## src/rtl/cpu_pkg.sv

```systemverilog
// Shared CPU definitions: opcodes, ALU op codes (also used by the ALU),
// sequencer state encoding and the decoder output bundle.
package cpu_pkg;

  localparam logic [3:0] OP_NOP  = 4'h0;
  localparam logic [3:0] OP_CLAC = 4'h1;
  localparam logic [3:0] OP_LDAC = 4'h2;
  localparam logic [3:0] OP_ADD  = 4'h3;
  localparam logic [3:0] OP_SUB  = 4'h4;
  localparam logic [3:0] OP_MUL  = 4'h5;
  localparam logic [3:0] OP_INC  = 4'h6;
  localparam logic [3:0] OP_STAC = 4'h7;
  localparam logic [3:0] OP_JMPZ = 4'h8;
  localparam logic [3:0] OP_JMP  = 4'h9;
  localparam logic [3:0] OP_END  = 4'hF;

  localparam logic [2:0] ALU_CLR  = 3'd0;
  localparam logic [2:0] ALU_PASS = 3'd1;
  localparam logic [2:0] ALU_ADD  = 3'd2;
  localparam logic [2:0] ALU_SUB  = 3'd3;
  localparam logic [2:0] ALU_MUL  = 3'd4;
  localparam logic [2:0] ALU_INC  = 3'd5;
  localparam logic [2:0] ALU_IDLE = 3'd6;

  typedef enum logic [2:0] {
    ST_IDLE,
    ST_FETCH,
    ST_LOAD_IR,
    ST_EXEC,
    ST_JUMP
  } state_t;

  typedef struct packed {
    logic [2:0] alu_op;
    logic       ac_we;
    logic       reg_we;
    logic       is_jump;
    logic       is_cond;
    logic       is_end;
    logic       is_illegal;
  } dec_t;

endpackage

```

## src/rtl/core_decoder.sv

```systemverilog
// Combinational instruction decode: ir -> ALU op, write enables, flow flags.
module core_decoder
  import cpu_pkg::*;
(
  input  logic [7:0] ir,
  output dec_t       dec
);

  // Opcode table; undefined opcodes look like NOP plus the illegal flag
  always_comb begin
    dec        = '0;
    dec.alu_op = ALU_IDLE;
    case (ir[7:4])
      OP_NOP:  ;
      OP_CLAC: begin dec.alu_op = ALU_CLR;  dec.ac_we = 1'b1; end
      OP_LDAC: begin dec.alu_op = ALU_PASS; dec.ac_we = 1'b1; end
      OP_ADD:  begin dec.alu_op = ALU_ADD;  dec.ac_we = 1'b1; end
      OP_SUB:  begin dec.alu_op = ALU_SUB;  dec.ac_we = 1'b1; end
      OP_MUL:  begin dec.alu_op = ALU_MUL;  dec.ac_we = 1'b1; end
      OP_INC:  begin dec.alu_op = ALU_INC;  dec.ac_we = 1'b1; end
      OP_STAC: dec.reg_we = 1'b1;
      OP_JMPZ: begin dec.is_jump = 1'b1; dec.is_cond = 1'b1; end
      OP_JMP:  dec.is_jump = 1'b1;
      OP_END:  dec.is_end = 1'b1;
      default: dec.is_illegal = 1'b1;
    endcase
  end

endmodule

```

## src/rtl/core_ctrl.sv

```systemverilog
// Per-core instruction sequencer: fetch/decode FSM with start/done handshake.
// Control outputs are decodes of registered state (state, ir) only, so they
// have no combinational path from any input.
module core_ctrl
  import cpu_pkg::*;
#(
  parameter int PC_W = 8
) (
  input  logic            clk,
  input  logic            rst_n,
  input  logic            start,
  input  logic [PC_W-1:0] start_pc,
  output logic [PC_W-1:0] imem_addr,
  input  logic [7:0]      imem_rdata,
  input  logic            ac_zero,
  output logic [2:0]      alu_op,
  output logic [3:0]      reg_sel,
  output logic            ac_we,
  output logic            reg_we,
  output logic            busy,
  output logic            done,
  output logic            illegal
);

  state_t          state;
  logic [PC_W-1:0] pc;
  logic [7:0]      ir;
  dec_t            dec;
  logic            ex;

  core_decoder u_dec (
    .ir  (ir),
    .dec (dec)
  );

  // pc already points past the opcode word in EXEC, so it addresses the
  // jump target word there; in FETCH it addresses the instruction.
  assign imem_addr = pc;

  // Control outputs are live only during the single EXEC cycle
  assign ex      = (state == ST_EXEC);
  assign alu_op  = ex ? dec.alu_op : ALU_IDLE;
  assign ac_we   = ex & dec.ac_we;
  assign reg_we  = ex & dec.reg_we;
  assign reg_sel = (ac_we | reg_we) ? ir[3:0] : 4'd0;
  assign done    = ex & dec.is_end;
  assign busy    = (state != ST_IDLE);

  // Sequencer FSM, program counter, instruction register, sticky illegal
  always_ff @(posedge clk or negedge rst_n) begin
    if (!rst_n) begin
      state   <= ST_IDLE;
      pc      <= '0;
      ir      <= '0;
      illegal <= 1'b0;
    end else begin
      case (state)
        ST_IDLE: begin
          if (start) begin
            pc      <= start_pc;
            illegal <= 1'b0;
            state   <= ST_FETCH;
          end
        end
        ST_FETCH: begin
          pc    <= pc + PC_W'(1);
          state <= ST_LOAD_IR;
        end
        ST_LOAD_IR: begin
          ir    <= imem_rdata;
          state <= ST_EXEC;
        end
        ST_EXEC: begin
          if (dec.is_illegal) illegal <= 1'b1;
          if (dec.is_jump)     state <= ST_JUMP;
          else if (dec.is_end) state <= ST_IDLE;
          else                 state <= ST_FETCH;
        end
        ST_JUMP: begin
          // Not-taken JMPZ skips over the target word
          if (!dec.is_cond || ac_zero) pc <= PC_W'(imem_rdata);
          else                         pc <= pc + PC_W'(1);
          state <= ST_FETCH;
        end
        default: state <= ST_IDLE;
      endcase
    end
  end

endmodule

```

## config.mk

```make
export PLATFORM = asap7
export DESIGN_NAME = core_ctrl
export DESIGN_NICKNAME = d
export VERILOG_FILES = /design/src/rtl/cpu_pkg.sv /design/src/rtl/core_decoder.sv /design/src/rtl/core_ctrl.sv
export SDC_FILE = /design/constraint.sdc
export NUM_CORES = 1
export LEC_CHECK = 0
export BUFFER_PORTS_ARGS = -buffer_cell BUFx2_ASAP7_75t_R
export CAP_MARGIN = 15
export CELL_PAD_IN_SITES_DETAIL_PLACEMENT = 1
export CELL_PAD_IN_SITES_GLOBAL_PLACEMENT = 1
export CORE_UTILIZATION = 45
export CORNER = BC
export CTS_CLUSTER_DIAMETER = 40
export DETAILED_ROUTE_END_ITERATION = 16
export PLACE_DENSITY = 0.86
export REMOVE_ABC_BUFFERS = 1
export SYNTH_ARGS = -nofsm -noshare
export SYNTH_HDL_FRONTEND = slang
export SYNTH_SLANG_ARGS = --single-unit
```

## constraint.sdc

```tcl
# times in ps, capacitances in fF
create_clock -name clk -period 486 [get_ports clk]
set_clock_uncertainty 20 [all_clocks]
set_input_delay 97.2 -clock clk [delete_from_list [all_inputs] [get_ports clk]]
set_output_delay 97.2 -clock clk [all_outputs]
set_load 1 [all_outputs]
```

==> out/qor.yml, run 1 <==
status: "complete, no violations"
antenna_violating_nets_post_route: 0
postSynthRegisterBits: 20
timing.reg2reg.setup_slack_ps: 239
gr-usage-m2_pct: 14.6
worst_skew_pair.late_latency_ps: 34
post_place_worst_slack_ps: 201
synth_top_cell_area_share_pct: 37.6
antenna-diode-count: 0
cp_data_required_time_ps: 369
grt_start_max_net_pins: 21
max_slew_vio_count: 0
cts.root.buffer_cell: "BUFx2"
min-delay-path-class: "flip-flop to flip-flop"
final.fill_count: 339
clock_transition_at_the_registers_of_the_reported_paths_ps: 25
numPortBuffers: 39
area_delta_synth_final_pct: 20.9
fp.dieW_um: 8.69
number_of_h_tree_branching_levels: 1
r2r_end: "imem_addr[7]$_DFFE_PN0P_"
timing.setup.critical_path_class: "flip-flop to output port"
grt_remaining_overflow: 0
grt_pass1_wl_um: 715
die_y_um: 8.69
post_route_cells_drive_above_1_share_pct: 36.0
setup_viol: 0
yosysUniqueCellTypes: 31
cellLeakagePower_uw: 0.0115
die_area_um2: 75.6
initial_core_util_pct: 46.8
slew-limit-headroom_pct: 66.5
worst_hold_startpoint: "imem_addr[6]$_DFFE_PN0P_"
power.ir.vdd_worst_v: 0.00257
crit_path_end_kind: "output port"
cts_hold_buf: 0
cts_buffers: 3
maxCapViolCount: 0
synth-seq-area-share_pct: 37.6
final_critical_path_setup_slack_ps: 160
dp_hpwl_um: 350
worst_ep_arrival_time_ps: 209
fin_setup_tns_ps: 0
synthesis.yosys.warnings: 1
detailedRoute.firstIterationViolations: 42
min_path_cells: 1
crit_path_max_fanout: 9
asyncSetResetFlopFracSynth_pct: 100
cellPowerDensity_nw_per_um2: 18400
prevailing_post_synth_register_cell: "DFFASRHQNx1"
number_of_buffers_on_the_longest_clock_path: 2
synth.avg_cell_area_um2: 0.134
grt_use_m4_pct: 2.16
detailedRoute.firstPassIterationCount: 4
tightestPinTransition_ps: 107
critical_path.reg2reg.startpoint: "state[0]$_DFFE_PN0P_"
gr-usage-m3_pct: 16.0
start_kind: "flip-flop"
num_rows: 24
rsz0062_at_grt: "no"
hold_end: "imem_addr[6]$_DFFE_PN0P_"
core_area_um2: 43.0
grt_most_used_layer: "M3"
cts_tree: "built"
remaining_drc_errors: 0
synth.cell_area_um2: 20.2
routabilityCongestion: 0.488
synthDominantAreaCellType: "DFFASRHQNx1"
route.detailed.vias_per_inst: 6.20
fin_crit_sh_pct: 67.1
groute.usage.overall_pct: 7.32
post_drt_wl_per_cell_um: 1.79
route.vias.total: 1538
postCtsSetupRepairBufs: 0
final_period_minus_worst_setup_slack_ps: 326
rr_worst_depth: 5
design.final.nets: 221
pin_count: 40
post-route-util_pct: 56.6
cts_repair_resize_count: 0
detail_route.wirelength_um: 443
synthCells: 150
synth_area_leaders: "DFFASRHQNx1 (38%), AO21x1 (6.5%), NOR2x1 (6.5%)"
grt_pass1_vias: 1531
max_clock_freq_mhz: 3060
clkSinkCount: 20
final-hold-violation-count: 0
[stage by stage]
step / hold slack, ps / instances / total power (µW) / cell area (µm²)
6_report: 27.6 / 248 / 450 / 24.4
5_1_grt: 28.5 / 248 / 466 / 24.4
2_1_floorplan: 24.8 / 157 / 360 / 19.7
3_5_place_dp: 26.7 / 244 / 414 / 24.0
3_3_place_gp: 26.8 / 244 / 407 / 24.0
4_1_cts: 27.3 / 248 / 451 / 24.4
[metal layers]
metal | vias to the layer above | wire, µm
M7 | - | 0
M6 | 0 | 0
M5 | 0 | 20
M4 | 25 | 39
M3 | 86 | 238
M2 | 833 | 145
M1 | 594 | -
[area by class of cell]
type                    instances  area [µm²]  area share [%]
repair buffers                 39        2.84            11.7
well taps                      48        1.40            5.74
tie cells                      20       0.875            3.59
clock buffers                   4       0.394            1.61
inverters                      16       0.700            2.87
flip-flops and latches         20        7.58            31.1
multi-input cells             101        10.6            43.4
[state kept, by name, summed over array words and instances (netlist names)]
signal,flops
illegal,1
imem_addr,8
ir,8
state,3
[layout by cell type (no fill, tap or decap), types with 2 or more instances in the layout]
cell type    Yosys  final
OR4x1            2      2
OR3x1            8      8
XNOR2x2          3      3
AND3x1           8      8
BUFx2            4     42
AO21x1          15     15
AND4x2           3      3
TIEHIx1          1     20
DFFASRHQNx1     20     20
AO221x2          7      7
OA21x2           7      7
INVx1           16     16
NAND2x1         13     13
NOR2x1          15     15
OAI21x1          5      5
AOI21x1          3      3
[report_power, final]
part	total (µW)	leakage [µW]	switching [µW]	internal, µW
logic	255	0.00889	119	136
registers	157	0.00229	53.9	103
clock network	37.4	0.000283	19.7	17.7
[cell families (layout without fill, tap and decap cells)]
kind of cell             after synthesis  in the layout  share of synthesized area, %
AO/OA/AOI/OAI                         42             42                          24.2
XOR/XNOR                               4              4                          3.18
adder cells (fa/ha/maj)                1              1                         0.651
buffers and inverters                 28             59                          9.69
flip-flops                            20             20                          37.6
other                                  1             20                         0.217
AND/OR/NAND/NOR                       54             54                          24.4
[synth_stat cells (2+ instances only)]
cell and number:
DFFASRHQNx1 20, INVx1 16, AO21x1 15, NOR2x1 15, NAND2x1 13, AND3x1 8
OR3x1 8, AO221x2 7, OA21x2 7, OAI21x1 5, BUFx2 4, AND4x2 3
AOI21x1 3, BUFx4f 3, BUFx6f 3, XNOR2x2 3, BUFx3 2, OR4x1 2
[how the worst max path moves through the flow]
| stage | startpoint | end | slack, ps | cells after the start |
|---|---|---|---|---|
| 3_5_place_dp | state[1]$_DFFE_PN0P_ | ac_we | 201 | 6 |
| 6_report | state[1]$_DFFE_PN0P_ | ac_we | 160 | 6 |
| 2_1_floorplan | state[1]$_DFFE_PN0P_ | ac_we | 224 | 5 |
| 3_3_place_gp | state[1]$_DFFE_PN0P_ | ac_we | 207 | 6 |
| 5_1_grt | state[1]$_DFFE_PN0P_ | ac_we | 151 | 6 |
| 4_1_cts | state[1]$_DFFE_PN0P_ | ac_we | 159 | 6 |
[critical path, stage by stage (launching register included)]
cell and delay [ps]:
DFFASRHQNx1 67, INVx1 18, AND3x1 30, NAND2x1 14, NOR2x1 14, AND2x2 17, BUFx2 13
(Power assumes the default switching activity.)
==> inputs of run 2 (changes only) <==
--- a/config.mk
+++ b/config.mk
@@ -9,11 +9,11 @@
 export CAP_MARGIN = 15
 export CELL_PAD_IN_SITES_DETAIL_PLACEMENT = 1
 export CELL_PAD_IN_SITES_GLOBAL_PLACEMENT = 1
-export CORE_UTILIZATION = 45
+export CORE_UTILIZATION = 38
 export CORNER = BC
 export CTS_CLUSTER_DIAMETER = 40
 export DETAILED_ROUTE_END_ITERATION = 16
-export PLACE_DENSITY = 0.86
+export PLACE_DENSITY = 0.78
 export REMOVE_ABC_BUFFERS = 1
 export SYNTH_ARGS = -nofsm -noshare
 export SYNTH_HDL_FRONTEND = slang
==> constraint.sdc (replaced) <==
# times in ps, capacitances in fF
create_clock -name clk -period 280 [get_ports clk]
set_clock_uncertainty 20 [all_clocks]
set_input_delay 56 -clock clk [delete_from_list [all_inputs] [get_ports clk]]
set_output_delay 56 -clock clk [all_outputs]
set_load 1 [all_outputs]
==> run 2 against run 1 <==
Via count up 2.0%. Worst setup slack worse by 150 ps. Die area up 14%. Count of clock-buffer cells in the layout down 1. Sequential cell count unchanged. Highest routed layer unchanged. Largest cell class unchanged. Largest power group unchanged. First-iteration DRC count unchanged. Combinational power up 88%. Critical path depth unchanged. Final cell count up 4.4%. Worst hold slack worse by 21 ps. Sequential share of layout area down 0.80 points.
==> out/qor.yml, run 2 (synthesis gave the netlist of run 1 again) <==
status: "complete, no violations"
power.ir.vdd_worst_v: 0.00457  # +78%
critical_path.reg2reg.startpoint: "state[0]$_DFFE_PN0P_"
num_rows: 26  # +8.3%
detailedRoute.firstIterationViolations: 42  # unchanged
fin_crit_sh_pct: 95.8
cts_buffers: 3  # unchanged
slew-limit-headroom_pct: 67.1  # +0.61 points
post_place_worst_slack_ps: 37.0  # -164 ps
layout_commonest_cell: "BUFx2"
tightestPinTransition_ps: 105  # -1.95 ps
numPortBuffers: 39  # unchanged
number_of_buffers_on_the_longest_clock_path: 2  # unchanged
rr_worst_depth: 6  # +1
routabilityCongestion: 0.506  # +3.6%
gr-usage-m3_pct: 13.2  # -2.8 points
post_route_cells_drive_above_1_share_pct: 38.2  # +2.2 points
grt_pass1_wl_um: 712  # -0.42%
fin_setup_tns_ps: 0  # unchanged
die_y_um: 9.28  # +6.8%
final-hold-violation-count: 0  # unchanged
cts.root.buffer_cell: "BUFx2"
core_area_um2: 50.8  # +18%
start_kind: "flip-flop"
cp_num_buf_inv: 2  # unchanged
maxCapViolCount: 0  # unchanged
detailedRoute.firstPassIterationCount: 3  # -1
r2r_end: "imem_addr[7]$_DFFE_PN0P_"
pin_count: 40  # unchanged
cts_repair_resize_count: 0  # unchanged
worst_skew_pair.late_latency_ps: 34  # about the same
crit_path_max_fanout: 6  # -3
post_drt_wl_per_cell_um: 1.75  # -2.3%
antenna_violating_nets_post_route: 0  # unchanged
route.detailed.vias_per_inst: 6.05  # -2.4%
grt_remaining_overflow: 0  # unchanged
area_delta_synth_final_pct: 24.1
cp_data_required_time_ps: 204  # -165 ps
timing.setup.critical_path_class: "flip-flop to output port"
cellLeakagePower_uw: 0.0121  # +5.7%
antenna-diode-count: 0  # unchanged
max_clock_freq_mhz: 3730
crit_chain: "INVx1, AND3x1, NAND2x1, NOR2x1, AND2x2, BUFx2"
cellPowerDensity_nw_per_um2: 31600  # +71%
fp.dieW_um: 9.28  # +6.8%
min-delay-path-class: "input pin to async pin"
crit_cells: 6  # unchanged
most-common-layout-cells: "BUFx2 (42), DFFASRHQNx1 (20), TIEHIx1 (20)"
critPathMaxStageDelay_ps: 59  # -9 ps
crit_path_top_delay_cell: "DFFASRHQNx1"
postCtsSetupRepairBufs: 2  # +2
route.vias.total: 1568  # +2.0%
groute.usage.overall_pct: 6.35  # -0.97 points
gr-usage-m2_pct: 13.4  # -1.2 points
multi_input_comb_area_um2: 10.6  # unchanged
cts_hold_buf: 0  # unchanged
clkSinkCount: 20  # unchanged
rsz0062_at_grt: "no"
grt_most_used_layer: "M2"
remaining_drc_errors: 0  # unchanged
timing.reg2reg.setup_slack_ps: 46  # -193 ps
final.fill_count: 371  # +9.4%
crit_path_end_kind: "output port"
final_critical_path_setup_slack_ps: 11.9  # -148 ps
final_cell_count_no_fill: 259  # +4.4%
max_slew_vio_count: 0  # unchanged
cts_tree: "built"
regArea_um2: 7.58  # unchanged
critPathTopFamily: "simple AND/OR/NAND/NOR gates"
grt_use_m4_pct: 1.51  # -0.65 points
worst_ep_arrival_time_ps: 192  # -17 ps
final_period_minus_worst_setup_slack_ps: 268
dp_hpwl_um: 347  # -0.91%
number_of_h_tree_branching_levels: 1  # unchanged
initial_core_util_pct: 39.7  # -7.2 points
detail_route.wirelength_um: 452  # +2.0%
dp.cells: 249  # +2.0%
design.final.nets: 229  # +3.6%
die_area_um2: 86.2  # +14%
clock_transition_at_the_registers_of_the_reported_paths_ps: 24  # about the same
grt_start_max_net_pins: 21  # unchanged
setup_viol: 0  # unchanged
grt_pass1_vias: 1548  # +1.1%
[run 2: changes by cell type in the layout (fill, tap and decap cells not counted), sizes merged]
cell and delta:
BUF +7
[run 2: worst max path at each step]
stage                               from    endpoint
global route        state[0]$_DFFE_PN0P_       ac_we
detailed placement  state[1]$_DFFE_PN0P_       ac_we
CTS                 state[2]$_DFFE_PN0P_  reg_sel[2]
finish              state[0]$_DFFE_PN0P_       ac_we
global placement    state[1]$_DFFE_PN0P_       ac_we
floorplan           state[1]$_DFFE_PN0P_       ac_we
[run 2: layout make-up]
cell class	count	share of cell area (%)
multi-input combinational	101	42.3
sequential	20	30.3
timing repair buffer	47	14.2
tap	52	6.06
tie	20	3.50
inverter	16	2.80
clock buffer	3	0.874
[run 2: worst register-to-register path: cells and delay by family (launching register included)]
kind            cells  stage delay [ps]
flops               1               58
compound gates      3               90
simple gates        2               32
buf+inv             1               22
[run 2: power breakdown]
part           leakage [µW]  internal (µW)  switching (µW)
Combinational       0.00969            257             222
Clock              0.000130           14.7            32.5
Sequential          0.00229            179            84.5
Total                0.0121            451             339
[run 2: routing by layer]
| metal | routed length (µm) | vias to the layer above |
|---|---|---|
| M7 | 0 | - |
| M6 | 0 | 0 |
| M5 | 23 | 0 |
| M4 | 30 | 24 |
| M3 | 230 | 71 |
| M2 | 168 | 864 |
| M1 | - | 609 |
[run 2: through the flow]
stage	utilization (%)	hold WS, ps	area, µm²	total power (µW)
floorplan	-	19.1	19.7	624
global placement	47.6	26.9	24.2	713
detailed placement	47.6	28.5	24.2	724
CTS	48.4	6.76	24.6	778
global route	49.3	5.93	25.0	819
finish	49.3	6.18	25.0	790
